==> config.mk <==
export PLATFORM = asap7
export DESIGN_NAME = event_debouncer
export DESIGN_NICKNAME = d
export VERILOG_FILES = /design/src/rtl/event_debouncer.sv
export SDC_FILE = /design/constraint.sdc
export NUM_CORES = 1
export LEC_CHECK = 0
export ABC_CLOCK_PERIOD_IN_PS = 299
export BUFFER_PORTS_ARGS = -buffer_cell BUFx2_ASAP7_75t_R
export CORE_UTILIZATION = 55
export CORNER = TC
export DETAILED_ROUTE_END_ITERATION = 6
export GPL_ROUTABILITY_DRIVEN = 0
export PLACE_DENSITY = 0.88
export SETUP_SLACK_MARGIN = 50.0
export SLEW_MARGIN = 15
export SYNTH_ARGS = -nofsm -noshare
export SYNTH_HDL_FRONTEND = slang
export SYNTH_SLANG_ARGS = --single-unit
==> constraint.sdc <==
# times in ps, capacitances in fF
create_clock -name clk -period 299 [get_ports clk]
set_input_delay 14.95 -clock clk [delete_from_list [all_inputs] [get_ports clk]]
set_output_delay 14.95 -clock clk [all_outputs]
set_load 1 [all_outputs]
==> src/rtl/event_debouncer.sv <==
// Multi-channel debounced event detector: synchroniser, stability counter and rise/fall/both event pulses per channel.
// Optional sticky event flags and any_event are built only when DEBOUNCE_STICKY_EN is defined.
module event_debouncer #(
  parameter int CHANNELS    = 4,
  parameter int CNT_W       = 8,
  parameter int SYNC_STAGES = 2
) (
  input  logic                clk,
  input  logic                reset,
  input  logic [CHANNELS-1:0] noisy_in,
  input  logic [CNT_W-1:0]    hold_cycles,
  input  logic [1:0]          edge_mode,
  input  logic [CHANNELS-1:0] sticky_clear,
  output logic [CHANNELS-1:0] level_out,
  output logic [CHANNELS-1:0] event_pulse,
  output logic [CHANNELS-1:0] event_sticky,
  output logic                any_event
);

  typedef enum logic [1:0] {
    MODE_RISE = 2'b00,
    MODE_FALL = 2'b01,
    MODE_BOTH = 2'b10,
    MODE_OFF  = 2'b11
  } edge_mode_e;

  localparam logic [CNT_W-1:0] CNT_ONE = 1;

  edge_mode_e mode;
  assign mode = edge_mode_e'(edge_mode);

  genvar gi;
  generate
    for (gi = 0; gi < CHANNELS; gi++) begin : g_chan
      logic [SYNC_STAGES-1:0] sync_q;
      logic                   s;
      logic                   level_q, level_d;
      logic [CNT_W-1:0]       cnt_q, cnt_d;
      logic                   pulse_q, pulse_d;

      assign s = sync_q[SYNC_STAGES-1];

      always_ff @(posedge clk or posedge reset) begin
        if (reset) begin
          sync_q  <= '0;
          level_q <= 1'b0;
          cnt_q   <= '0;
          pulse_q <= 1'b0;
        end else begin
          sync_q  <= {sync_q[SYNC_STAGES-2:0], noisy_in[gi]};
          level_q <= level_d;
          cnt_q   <= cnt_d;
          pulse_q <= pulse_d;
        end
      end

      // cnt holds the number of consecutive earlier cycles s disagreed with level
      always_comb begin
        level_d = level_q;
        cnt_d   = cnt_q;
        pulse_d = 1'b0;
        if (s == level_q) begin
          cnt_d = '0;
        end else if (cnt_q >= hold_cycles) begin
          level_d = s;
          cnt_d   = '0;
          case (mode)
            MODE_RISE: pulse_d = s;
            MODE_FALL: pulse_d = ~s;
            MODE_BOTH: pulse_d = 1'b1;
            default:   pulse_d = 1'b0;
          endcase
        end else if (cnt_q != '1) begin
          cnt_d = cnt_q + CNT_ONE;
        end
      end

      assign level_out[gi]   = level_q;
      assign event_pulse[gi] = pulse_q;
    end
  endgenerate

`ifdef DEBOUNCE_STICKY_EN
  logic [CHANNELS-1:0] sticky_q;

  // A new pulse overrides a simultaneous clear
  always_ff @(posedge clk or posedge reset) begin
    if (reset) begin
      sticky_q <= '0;
    end else begin
      sticky_q <= (sticky_q & ~sticky_clear) | event_pulse;
    end
  end

  assign event_sticky = sticky_q;
  assign any_event    = |sticky_q;
`else
  logic unused_sticky_clear;
  assign unused_sticky_clear = ^sticky_clear;
  assign event_sticky        = '0;
  assign any_event           = 1'b0;
`endif

endmodule

==> tab_implementation.tex, run 1 <==
\begin{tabular}{lr}
\hline
Metric & Value \\
\hline
\multicolumn{2}{l}{\textbf{Run status}} \\
\quad Outcome & completed \\
\multicolumn{2}{l}{\textbf{Timing}} \\
\quad Timing-limited maximum frequency & $\sim$4000 MHz \\
\quad RSZ-0062 raised after global routing & true \\
\quad Layout Skew & about 5 ps \\
\quad Setup tns final & 0 ps \\
\quad Number of slew-limit violations in the final report & 0 \\
\quad Final hold violation count & 0 \\
\quad Measured slew at the worst slew-check pin & between 200 and 250 ps \\
\quad Worst slew slack as a fraction of its limit & between 30\% and 40\% \\
\quad Min cycle time layout & around 260 ps \\
\quad Share of the clock period used by the worst path & a little under nine tenths \\
\quad Setup violators final & 0 \\
\multicolumn{2}{l}{\textbf{Power}} \\
\quad Worst ir drop on vdd & 2920 uV \\
\quad Tot Pwr & 0.500 mW \\
\quad Cell Pwr Density & roughly 10000 nW/um\^{}2 \\
\quad Leakage component of the power & roughly 39 nW \\
\multicolumn{2}{l}{\textbf{Floorplanning}} \\
\quad CORE AREA & about 70 um\^{}2 \\
\quad Die Width & $\sim$11 um \\
\quad Die footprint & roughly 110 um\^{}2 \\
\quad Starting utilization of the core area & about 57\% \\
\quad Std cell rows & 31 \\
\quad Chip height & 10.6 um \\
\quad Number of top-level pins & 33 \\
\multicolumn{2}{l}{\textbf{GRT}} \\
\quad Via count of the first global-routing pass & between 2000 and 3000 \\
\quad Overflow after GRT & 0 \\
\quad Maximum number of pins on one net before global-route repair & 49 \\
\quad Wire length of the first global-routing pass & 1.19 mm \\
\quad Overall global routing resource usage & $\sim$8.3\% \\
\multicolumn{2}{l}{\textbf{Place}} \\
\quad IO buf count & 23 \\
\quad Cell area reported after detailed placement & between 40 and 50 um\^{}2 \\
\quad HPWL Detailed & just under 500 um \\
\multicolumn{2}{l}{\textbf{Setup path}} \\
\quad FF-to-FF End & g\_chan[1].pulse\_q \\
\quad Critical setup path kind & register to register \\
\quad Flop-to-flop setup slack & roughly 43 ps \\
\quad Cell count of the worst reg-to-reg path & 6 \\
\quad Arrival time of data at the critical path endpoint & approximately 300 ps \\
\quad Origin of the critical flop-to-flop path & g\_chan[1].cnt\_q[1] \\
\quad Maximum fanout count along the critical path & 3 \\
\quad Critical path endpoint category & register \\
\quad Type of origin of the critical path & register \\
\quad CP Data Required Time & approximately 340 ps \\
\multicolumn{2}{l}{\textbf{Synth}} \\
\quad Count of yosys warnings during synthesis & 1 \\
\quad Flip-flop cell with the highest count after synthesis & DFFASRHQNx1\_ASAP7\_75t\_R \\
\quad Total standard cell area after synthesis & just over 40 um\^{}2 \\
\quad Count leader, synth & DFFASRHQNx1\_ASAP7\_75t\_R \\
\quad Asr flop ratio synth & 100\% \\
\quad Cell taking the most area after synthesis & DFFASRHQNx1\_ASAP7\_75t\_R \\
\quad Biggest area contributors in the synthesized netlist & DFFASRHQNx1\_ASAP7\_75t\_R, XOR2x2\_ASAP7\_75t\_R, OAI21x1\_ASAP7\_75t\_R, AND4x1\_ASAP7\_75t\_R, AND3x1\_ASAP7\_75t\_R \\
\quad Library cells used by synthesis & 31 \\
\quad Top post-synthesis cells by count & DFFASRHQNx1\_ASAP7\_75t\_R, OAI21x1\_ASAP7\_75t\_R, XOR2x2\_ASAP7\_75t\_R \\
\quad Flop and latch count out of synthesis & 48 \\
\quad Area fraction of the dominant cell type after synthesis & 45.0\% \\
\quad Number of cells produced by synthesis & between 200 and 300 \\
\quad Share of synthesized area occupied by flip-flops and latches & 45.0\% \\
\quad Syn Area/Cell & 0.161 um\^{}2 \\
\multicolumn{2}{l}{\textbf{Detailed routing}} \\
\quad Average via count per standard cell & around 6.6 \\
\quad Mean routed wirelength per cell & between 1.5 and 2 um \\
\quad Count of nets left with antenna violations after detail routing & 0 \\
\quad Sum of routed wire length over all layers & around 750 um \\
\quad Iteration count of the initial detailed-routing pass & 4 \\
\quad Iteration-0 DRC count of the detailed router & 70 \\
\quad Vias post-DR & about 2900 \\
\quad DRC violations left & 0 \\
\multicolumn{2}{l}{\textbf{Final layout}} \\
\quad Number of antenna repair diodes & 0 \\
\quad Layout Area Growth over Synthesis & 25.4\% \\
\quad Fraction of final layout cells with drive strength greater than 1 & 43.2\% \\
\quad Share of the core filled with cells in the final layout & between 70 and 80\% \\
\quad Cell area after layout & just over 50 um\^{}2 \\
\quad Number of nets at the end of the flow & $\sim$400 \\
\multicolumn{2}{l}{\textbf{Min path}} \\
\quad Worst hold path endpoint & g\_chan[1].sync\_q[0] \\
\quad Hold Path Class & input port to register \\
\quad Cell depth of the worst hold path & 4 \\
\quad Start point of the worst hold path & noisy\_in[1] \\
\multicolumn{2}{l}{\textbf{Clocking}} \\
\quad CTS Root Buffer Type & BUFx2\_ASAP7\_75t\_R \\
\quad Clock edge transition at the registers on the reported setup and hold paths & about 42 ps \\
\quad Clock latency at the later pin of the worst-skew pair & between 50 and 60 ps \\
\quad Depth of the CTS H-tree & 2 \\
\quad Sink count of the clock tree & 48 \\
\quad CTS Buf Count & 5 \\
\quad CTS tree & done \\
\quad Longest Clk Path Bufs & 2 \\
\multicolumn{2}{l}{\textbf{Job}} \\
\quad Max cap viols & 0 \\
\hline
\end{tabular}
[power breakdown]
| part | internal, mW | total [mW] | switching, mW |
|---|---|---|---|
| combinational | 0.124 | 0.222 | 0.0980 |
| sequential | 0.165 | 0.185 | 0.0201 |
| clock | 0.0348 | 0.0929 | 0.0581 |
| total | 0.324 | 0.500 | 0.176 |
[sequential cells by signal, summed over array words and instances, names as in the netlist]
register / flops
g_chan.sync_q: 8
g_chan.pulse_q: 4
g_chan.level_q: 4
g_chan.cnt_q: 32
[cells by family after synthesis]
| family | after synthesis | synth area share (%) |
|---|---|---|
| and+or+nand+nor | 79 | 18.6 |
| AOI/OAI and AO/OA | 56 | 17.2 |
| DFF | 48 | 45.0 |
| buffers and inverters | 34 | 6.13 |
| xor gates and xnor gates | 29 | 11.6 |
| adders and majority gates | 4 | 1.33 |
| other | 2 | 0.216 |
[layer usage]
layer  wire length (um)  vias up  part of all wire [%]  GRT usage (%)
M7                    0        -                     0              0
M3                  413      183                    55           18.7
M2                  233     1618                    31           17.0
M6                    0        0                     0              0
M4                   85       22                    11           2.37
M1                    -     1086                     -              -
M5                   18        0                   2.4           1.67
[stage by stage]
step	setup WS, ps	hold WS (ps)	std cells
floorplan	30.2	4.57	303
global placement	32.6	20.3	383
detailed placement	28.2	20.4	383
CTS	44.2	1.11	430
global route	35.8	0.252	444
finish	43.3	2.84	444
[worst max-delay path, stage by stage (launching register included)]
cell and delay, ps:
DFFASRHQNx1_ASAP7_75t_R 69, BUFx3_ASAP7_75t_R 24, OA211x2_ASAP7_75t_R 34, AO221x1_ASAP7_75t_R 32
OA22x2_ASAP7_75t_R 32, OAI21x1_ASAP7_75t_R 18, AND4x1_ASAP7_75t_R 32
[cell usage in the layout, fill, tap and decap left out, types with 2 or more instances in the layout]
cell	n
OAI21x1_ASAP7_75t_R	23
OR2x2_ASAP7_75t_R	9
AOI22x1_ASAP7_75t_R	3
OR4x1_ASAP7_75t_R	4
INVx1_ASAP7_75t_R	13
OA22x2_ASAP7_75t_R	6
OA211x2_ASAP7_75t_R	8
AND4x1_ASAP7_75t_R	15
BUFx3_ASAP7_75t_R	50
NOR2x1_ASAP7_75t_R	4
AND4x2_ASAP7_75t_R	4
NAND3x1_ASAP7_75t_R	3
XNOR2x2_ASAP7_75t_R	8
XOR2x2_ASAP7_75t_R	19
OR3x1_ASAP7_75t_R	13
XNOR2x1_ASAP7_75t_R	2
AO22x1_ASAP7_75t_R	3
AOI211x1_ASAP7_75t_R	3
NAND2x1_ASAP7_75t_R	10
TIELOx1_ASAP7_75t_R	5
DFFASRHQNx1_ASAP7_75t_R	48
AND3x1_ASAP7_75t_R	16
MAJx2_ASAP7_75t_R	3
BUFx2_ASAP7_75t_R	47
TIEHIx1_ASAP7_75t_R	48
OA21x2_ASAP7_75t_R	7
AOI21x1_ASAP7_75t_R	3
[how the worst max path moves through the flow]
stage | start | to | slack [ps] | cells after the start
floorplan | g_chan[1].cnt_q[1] | g_chan[1].cnt_q[7] | 30 | 5
global placement | g_chan[1].cnt_q[3] | g_chan[1].cnt_q[7] | 33 | 5
detailed placement | g_chan[1].cnt_q[3] | g_chan[1].cnt_q[7] | 28 | 5
CTS | g_chan[1].cnt_q[1] | g_chan[1].pulse_q | 44 | 6
global route | g_chan[1].cnt_q[1] | g_chan[1].pulse_q | 36 | 6
finish | g_chan[1].cnt_q[1] | g_chan[1].pulse_q | 43 | 6
[cell type report]
type / count / area [um^2]
repair buffers: 90 / 7.29
flip-flops and latches: 48 / 18.2
tie cells: 53 / 2.32
inverters: 14 / 0.627
multi-input cells: 169 / 19.8
fillers: 362 / 20.7
clock buffers: 8 / 0.685
well taps: 62 / 1.81
[timing repair]
item / in CTS / in global routing
gates resized for setup: 0 / 0
hold buffers: 15 / 2
cloned: 1 / 0
setup buffers: 23 / 12
endpoints found under the hold margin: 7 / 2
pin swaps: 15 / 24
endpoints found under the setup margin: 33 / 33
No activity file was read; power rests on OpenSTA's default activity.
==> run 2: changes to the inputs <==
Settings changed: MAX_ROUTING_LAYER set to M5.
==> run 2 against run 1 <==
Critical path depth is the same. Critical endpoint is now g_chan[1].level_q. Worst hold slack is essentially flat. First-iteration DRC count grew 31%. Wire length shrank 1.1%. Largest cell class unchanged.
==> tab_implementation.tex, run 2 (same netlist as run 1, synthesis figures left out) <==
\begin{tabular}{lr}
\hline
Metric & Value \\
\hline
\multicolumn{2}{l}{\textbf{Floorplanning}} \\
\quad Starting utilization of the core area & 56.7\% (unchanged) \\
\quad Die Width & 10.6 um (unchanged) \\
\quad Chip height & 10.6 um (unchanged) \\
\quad Die footprint & 112 um\^{}2 (unchanged) \\
\quad Number of top-level pins & 33 (unchanged) \\
\quad Std cell rows & 31 (unchanged) \\
\quad CORE AREA & 71.4 um\^{}2 (unchanged) \\
\multicolumn{2}{l}{\textbf{Final layout}} \\
\quad Commonest cells after routing, fill and taps aside & DFFASRHQNx1\_ASAP7\_75t\_R, TIEHIx1\_ASAP7\_75t\_R, BUFx3\_ASAP7\_75t\_R, BUFx2\_ASAP7\_75t\_R, OAI21x1\_ASAP7\_75t\_R \\
\quad Cell area after layout & 49.7 um\^{}2 (-1.9\%) \\
\quad Number of nets at the end of the flow & 393 (-2.0\%) \\
\quad Non-filler instance count after layout & 433 (-2.5\%) \\
\quad Registers with the most flip-flops & g\_chan.cnt\_q: 32 flops, g\_chan.sync\_q: 8 flops \\
\quad Layout Area Growth over Synthesis & 23.0\% \\
\quad Share of the core filled with cells in the final layout & 69.7\% (-1.4 points) \\
\quad Fillers & 361 (-0.28\%) \\
\quad Largest register by flop count & g\_chan.cnt\_q \\
\quad Number of flip-flops under the largest register name & 32 (unchanged) \\
\quad Number of antenna repair diodes & 0 (unchanged) \\
\quad Fraction of final layout cells with drive strength greater than 1 & 41.8\% (-1.4 points) \\
\multicolumn{2}{l}{\textbf{Timing}} \\
\quad Setup tns final & 0 ps (unchanged) \\
\quad Share of the clock period used by the worst path & 84.4\% (-1.1 points) \\
\quad Measured slew at the worst slew-check pin & 211 ps (+1.50 ps) \\
\quad Final hold violation count & 0 (unchanged) \\
\quad Timing-limited maximum frequency & 3960 MHz (+1.3\%) \\
\quad Final-layout worst hold slack & 2.85 ps (+0.0123 ps) \\
\quad Min cycle time layout & 252 ps (-3.29 ps) \\
\quad RSZ-0062 raised after global routing & true \\
\quad Layout Skew & 4.06 ps (-0.947 ps) \\
\quad Worst slew slack as a fraction of its limit & 34.1\% (-0.47 points) \\
\quad Slack of the critical path & 46.6 ps (+3.29 ps) \\
\quad Number of slew-limit violations in the final report & 0 (unchanged) \\
\quad Setup violators final & 0 (unchanged) \\
\multicolumn{2}{l}{\textbf{GRT}} \\
\quad Wire length of the first global-routing pass & 1.22 mm (+2.5\%) \\
\quad Overflow after GRT & 0 (unchanged) \\
\quad Via count of the first global-routing pass & 2760 (+1.8\%) \\
\quad Overall global routing resource usage & 11.2\% (+3.0 points) \\
\quad Maximum number of pins on one net before global-route repair & 49 (unchanged) \\
\multicolumn{2}{l}{\textbf{Clocking}} \\
\quad CTS Root Buffer Type & BUFx2\_ASAP7\_75t\_R \\
\quad CTS Buf Count & 5 (unchanged) \\
\quad Clock latency at the later pin of the worst-skew pair & 55 ps (-2 ps) \\
\quad Longest Clk Path Bufs & 2 (unchanged) \\
\quad Sink count of the clock tree & 48 (unchanged) \\
\quad Clock edge transition at the registers on the reported setup and hold paths & 39 ps (-3 ps) \\
\quad CTS tree & done \\
\quad Depth of the CTS H-tree & 2 (unchanged) \\
\multicolumn{2}{l}{\textbf{Setup path}} \\
\quad CP Data Required Time & 340 ps (-3 ps) \\
\quad Maximum fanout count along the critical path & 4 (+1) \\
\quad Type of origin of the critical path & register \\
\quad Critical setup path kind & register to register \\
\quad Critical path endpoint category & register \\
\quad Arrival time of data at the critical path endpoint & 293 ps (-6 ps) \\
\multicolumn{2}{l}{\textbf{Detailed routing}} \\
\quad Sum of routed wire length over all layers & 742 um (-1.1\%) \\
\quad Iteration count of the initial detailed-routing pass & 4 (unchanged) \\
\quad Vias post-DR & 2836 (-2.5\%) \\
\quad Count of nets left with antenna violations after detail routing & 0 (unchanged) \\
\quad DRC violations left & 0 (unchanged) \\
\quad Average via count per standard cell & 6.55 (about the same) \\
\quad Mean routed wirelength per cell & 1.71 um (+1.4\%) \\
\quad Iteration-0 DRC count of the detailed router & 92 (+31\%) \\
\multicolumn{2}{l}{\textbf{Place}} \\
\quad \# placed instances & 383 (unchanged) \\
\quad Cell area reported after detailed placement & 45.6 um\^{}2 (unchanged) \\
\quad Worst setup timing slack at the placement stage & 27.8 ps (-0.373 ps) \\
\quad HPWL Detailed & 496 um (about the same) \\
\quad IO buf count & 23 (unchanged) \\
\multicolumn{2}{l}{\textbf{Min path}} \\
\quad Hold Path Class & input port to async pin \\
\multicolumn{2}{l}{\textbf{Run status}} \\
\quad Outcome & completed \\
\multicolumn{2}{l}{\textbf{Power}} \\
\quad Worst ir drop on vdd & 2890 uV (-0.95\%) \\
\quad Combinational cell fraction of total power & 45.5\% (+1.1 points) \\
\quad Register share of total power & 39.2\% (+2.2 points) \\
\quad Leakage component of the power & 37.7 nW (-4.1\%) \\
\quad Net switching fraction of the power & 36.1\% (+0.81 points) \\
\quad Internal Power & 0.302 mW (-6.5\%) \\
\quad Cell Pwr Density & 9510 nW/um\^{}2 (-3.5\%) \\
\quad Tot Pwr & 0.473 mW (-5.4\%) \\
\quad Clock share of power & 15.3\% (-3.3 points) \\
\quad Power dissipated by switching net loads & 0.171 mW (-3.2\%) \\
\multicolumn{2}{l}{\textbf{Job}} \\
\quad Max cap viols & 0 (unchanged) \\
\hline
\end{tabular}
[run 2: repair_timing]
item,CTS,global route
pin swaps,16,18
hold buffers,15,0
setup endpoints to repair,30,30
setup buffers,24,5
resized for setup,0,1
endpoints found under the hold margin,7,0
cloned,1,0
[run 2: layout make-up]
| class | instances | area (um^2) | area share [%] |
|---|---|---|---|
| Tap cell | 62 | 1.81 | 3.63 |
| Inverter | 14 | 0.627 | 1.26 |
| Timing Repair Buffer | 82 | 6.62 | 13.3 |
| Tie cell | 53 | 2.32 | 4.66 |
| Multi-Input combinational cell | 169 | 19.8 | 39.8 |
| Sequential cell | 48 | 18.2 | 36.6 |
| Clock buffer | 5 | 0.365 | 0.733 |
[run 2: layer usage]
metal  track usage, %  vias up  wire length (um)
M1                  -     1067                 -
M7                  -        -                 0
M6                  -        0                 0
M5               2.43        0                19
M3               19.8      154               411
M2               17.3     1594               234
M4               2.04       21                76
[run 2: critical path, cell delays in order, from the launching register on]
cell and delay [ps]:
DFFASRHQNx1_ASAP7_75t_R 69, BUFx3_ASAP7_75t_R 26, OA211x2_ASAP7_75t_R 31, AO221x1_ASAP7_75t_R 31
OA22x2_ASAP7_75t_R 31, OA211x2_ASAP7_75t_R 35, AOI21x1_ASAP7_75t_R 14
[run 2: power groups by stage]
stage	registers (mW)	logic (mW)	clock network, mW
after floorplan	0.206	0.131	0
after global routing	0.188	0.225	0.0770
after CTS	0.185	0.212	0.0728
final	0.185	0.215	0.0724
after global placement	0.190	0.186	0
after detailed placement	0.191	0.189	0
[run 2: worst paths after layout]
path                            slack [ps]  cells after the start                start                   to
min in group clk                         4                      4          noisy_in[3]  g_chan[3].sync_q[0]
worst max register to register          47                      6   g_chan[1].cnt_q[2]    g_chan[1].level_q
max in group asynchronous              252                      2                reset  g_chan[2].sync_q[0]
worst min register to register          40                      1  g_chan[1].sync_q[0]  g_chan[1].sync_q[1]
worst max-delay path                    47                      6   g_chan[1].cnt_q[2]    g_chan[1].level_q
worst min-delay path                     3                      2                reset   g_chan[1].cnt_q[2]
==> run 3: changes to the inputs <==
Settings changed: ABC_CLOCK_PERIOD_IN_PS 299 to 210, CORE_UTILIZATION 55 to 53.
Clock period 299 ps to 210 ps, I/O delays scaled along.
==> run 3 against run 2 <==
The flow now finishes with violations (negative setup slack). Wire length is 2.7% higher. Flip-flop and latch count stayed put. Global-route usage is 0.18 points lower. Worst hold slack worse by 0.67 ps. Sequential power is 42% higher. Combinational power is 60% higher. Clock skew is 2.2 ps higher. Design area is 8.2% higher.
==> tab_implementation.tex, run 3 (same netlist as run 1, synthesis figures left out) <==
\begin{tabular}{lr}
\hline
Metric & Value \\
\hline
\multicolumn{2}{l}{\textbf{Detailed routing}} \\
\quad Sum of routed wire length over all layers & 762 um (+2.7\%) \\
\quad Iteration-0 DRC count of the detailed router & 28 (-70\%) \\
\quad DRC violations left & 0 (unchanged) \\
\quad Count of nets left with antenna violations after detail routing & 0 (unchanged) \\
\quad Iteration count of the initial detailed-routing pass & 4 (unchanged) \\
\quad Average via count per standard cell & 6.24 (-4.8\%) \\
\quad Mean routed wirelength per cell & 1.59 um (-7.2\%) \\
\quad Vias post-DR & 2987 (+5.3\%) \\
\multicolumn{2}{l}{\textbf{Job}} \\
\quad Max cap viols & 0 (unchanged) \\
\multicolumn{2}{l}{\textbf{Power}} \\
\quad Cell Pwr Density & 13700 nW/um\^{}2 (+44\%) \\
\quad Tot Pwr & 0.737 mW (+56\%) \\
\quad Leakage component of the power & 45.0 nW (+19\%) \\
\quad Worst ir drop on vdd & 4860 uV (+68\%) \\
\multicolumn{2}{l}{\textbf{Floorplanning}} \\
\quad Chip height & 10.7 um (+1.5\%) \\
\quad Die Width & 10.7 um (+1.5\%) \\
\quad Die footprint & 115 um\^{}2 (+3.1\%) \\
\quad Starting utilization of the core area & 53.9\% (-2.8 points) \\
\quad CORE AREA & 75.1 um\^{}2 (+5.2\%) \\
\quad Number of top-level pins & 33 (unchanged) \\
\quad Std cell rows & 32 (+3.2\%) \\
\multicolumn{2}{l}{\textbf{Clocking}} \\
\quad Sink count of the clock tree & 48 (unchanged) \\
\quad Clock edge transition at the registers on the reported setup and hold paths & 41 ps (+2 ps) \\
\quad CTS tree & done \\
\quad Depth of the CTS H-tree & 2 (unchanged) \\
\quad CTS Root Buffer Type & BUFx2\_ASAP7\_75t\_R \\
\quad CTS Buf Count & 5 (unchanged) \\
\quad Clock latency at the later pin of the worst-skew pair & 56 ps (+2 ps) \\
\quad Longest Clk Path Bufs & 2 (unchanged) \\
\multicolumn{2}{l}{\textbf{Timing}} \\
\quad Final-layout worst hold slack & 2.18 ps (-0.667 ps) \\
\quad Min cycle time layout & 258 ps (+5.62 ps) \\
\quad Measured slew at the worst slew-check pin & 80.2 ps (-131 ps) \\
\quad Timing-limited maximum frequency & 3880 MHz (-2.2\%) \\
\quad Setup violators final & 40 (+40) \\
\quad Layout Skew & 6.24 ps (+2.18 ps) \\
\quad Share of the clock period used by the worst path & 123\% (+38 points) \\
\quad Worst slew slack as a fraction of its limit & 74.9\% (+41 points) \\
\quad Final hold violation count & 0 (unchanged) \\
\quad Number of slew-limit violations in the final report & 0 (unchanged) \\
\quad Slack of the critical path & -48.0 ps (-94.6 ps) \\
\quad RSZ-0062 raised after global routing & true \\
\multicolumn{2}{l}{\textbf{Min path}} \\
\quad Start point of the worst hold path & edge\_mode[1] \\
\quad Hold Path Class & input port to register \\
\multicolumn{2}{l}{\textbf{GRT}} \\
\quad Via count of the first global-routing pass & 2842 (+3.0\%) \\
\quad Overflow after GRT & 0 (unchanged) \\
\quad Maximum number of pins on one net before global-route repair & 30 (-39\%) \\
\quad Overall global routing resource usage & 11.1\% (-0.18 points) \\
\quad Wire length of the first global-routing pass & 1.25 mm (+1.9\%) \\
\multicolumn{2}{l}{\textbf{Final layout}} \\
\quad Fillers & 376 (+4.2\%) \\
\quad Largest register by flop count & g\_chan.cnt\_q \\
\quad Layout Area Growth over Synthesis & 33.0\% \\
\quad Register cell area after layout & 18.2 um\^{}2 (unchanged) \\
\quad Combined area of the multi-input logic cells & 19.8 um\^{}2 (about the same) \\
\quad Number of nets at the end of the flow & 435 (+11\%) \\
\quad Fraction of final layout cells with drive strength greater than 1 & 48.2\% (+6.4 points) \\
\quad Number of antenna repair diodes & 0 (unchanged) \\
\quad Registers with the most flip-flops & g\_chan.cnt\_q: 32 flops, g\_chan.sync\_q: 8 flops \\
\quad Number of flip-flops under the largest register name & 32 (unchanged) \\
\quad Commonest cells after routing, fill and taps aside & BUFx3\_ASAP7\_75t\_R, DFFASRHQNx1\_ASAP7\_75t\_R, TIEHIx1\_ASAP7\_75t\_R, BUFx2\_ASAP7\_75t\_R, OAI21x1\_ASAP7\_75t\_R \\
\quad Cell area after layout & 53.8 um\^{}2 (+8.2\%) \\
\quad Most common library cell in the layout ignoring fill and taps & BUFx3\_ASAP7\_75t\_R \\
\multicolumn{2}{l}{\textbf{Setup path}} \\
\quad CP bufs+invs & 0 (-1) \\
\quad CP Data Required Time & 250 ps (-90 ps) \\
\quad Origin of the critical flop-to-flop path & g\_chan[1].cnt\_q[2] \\
\quad Type of origin of the critical path & register \\
\quad Cell at the slowest stage of the critical path & DFFASRHQNx1\_ASAP7\_75t\_R \\
\quad Worst setup startpoint & g\_chan[1].cnt\_q[2] \\
\quad Maximum fanout count along the critical path & 5 (+1) \\
\quad Delay contributed by the slowest stage of the critical path & 80 ps (+11 ps) \\
\quad Arrival time of data at the critical path endpoint & 298 ps (+5 ps) \\
\quad Critical setup path kind & register to register \\
\quad Ordered list of cells on the worst path & OR4x1 > OR3x1 > OR2x2 > XOR2x2 > AND3x1 \\
\quad Delay-heaviest family, CP & simple AND/OR/NAND/NOR gates \\
\quad Critical path endpoint category & register \\
\multicolumn{2}{l}{\textbf{Place}} \\
\quad HPWL Detailed & 546 um (+10\%) \\
\quad Cell area reported after detailed placement & 49.5 um\^{}2 (+8.5\%) \\
\quad IO buf count & 23 (unchanged) \\
\multicolumn{2}{l}{\textbf{Run status}} \\
\quad Violated checks & negative setup slack \\
\quad Outcome & finished, violations left \\
\hline
\end{tabular}
## run 3: timing repair
action / 4_1_cts / 5_1_grt
endpoints found under the setup margin: 47 / 48
cloned: 1 / 0
setup buffers: 15 / 5
resized for setup: 9 / 1
hold buffers: 22 / 1
hold endpoints to repair: 26 / 1
pin swaps: 23 / 12
## run 3: worst reg2reg max path, stage delays in order, from the launching register on
cell	delay, ps
DFFASRHQNx1_ASAP7_75t_R	80
OR4x1_ASAP7_75t_R	46
OR3x1_ASAP7_75t_R	34
OR2x2_ASAP7_75t_R	28
XOR2x2_ASAP7_75t_R	32
AND3x1_ASAP7_75t_R	24
## run 3: layer usage
layer | up-vias | GRT usage, % | wire length, um
M3 | 151 | 18.4 | 414
M1 | 1153 | - | -
M6 | 0 | - | 0
M2 | 1659 | 18.5 | 263
M4 | 24 | 2.12 | 64
M5 | 0 | 2.24 | 20
M7 | - | - | 0
## run 3: through the flow
step / util [%] / worst slack, ps / setup TNS (ps) / instances
6_report: 71.7 / -48.0 / -1330 / 479
5_1_grt: 71.7 / -52.9 / -1492 / 479
4_1_cts: 71.0 / -47.3 / -1193 / 473
3_5_place_dp: 65.9 / -59.0 / -1392 / 428
3_3_place_gp: 65.9 / -51.1 / -1237 / 428
2_1_floorplan: - / -58.8 / -1511 / 303
## run 3: power breakdown
group          total [mW]  switching, mW  leakage, nW  internal (mW)
Combinational       0.343          0.145         36.8          0.198
Sequential          0.263         0.0281         7.46          0.235
Clock               0.131         0.0816        0.716         0.0490
## run 3: area by class of cell
cell class / instances / area share, %
Clock buffer: 7 / 1.19
Inverter: 14 / 1.22
Multi-Input combinational cell: 169 / 36.8
Sequential cell: 48 / 33.8
Tap cell: 64 / 3.47
Tie cell: 53 / 4.31
Timing Repair Buffer: 124 / 19.2
## run 3: final timing paths
path / endpoint / slack [ps] / cells after the start
min in group asynchronous: g_chan[1].cnt_q[3] / 15 / 5
max in group asynchronous: g_chan[0].cnt_q[7] / 120 / 6
hold / removal: g_chan[0].pulse_q / 2 / 4
setup reg to reg: g_chan[1].cnt_q[7] / -48 / 5
hold reg to reg: g_chan[1].sync_q[1] / 42 / 1
setup / recovery: g_chan[1].cnt_q[7] / -48 / 5
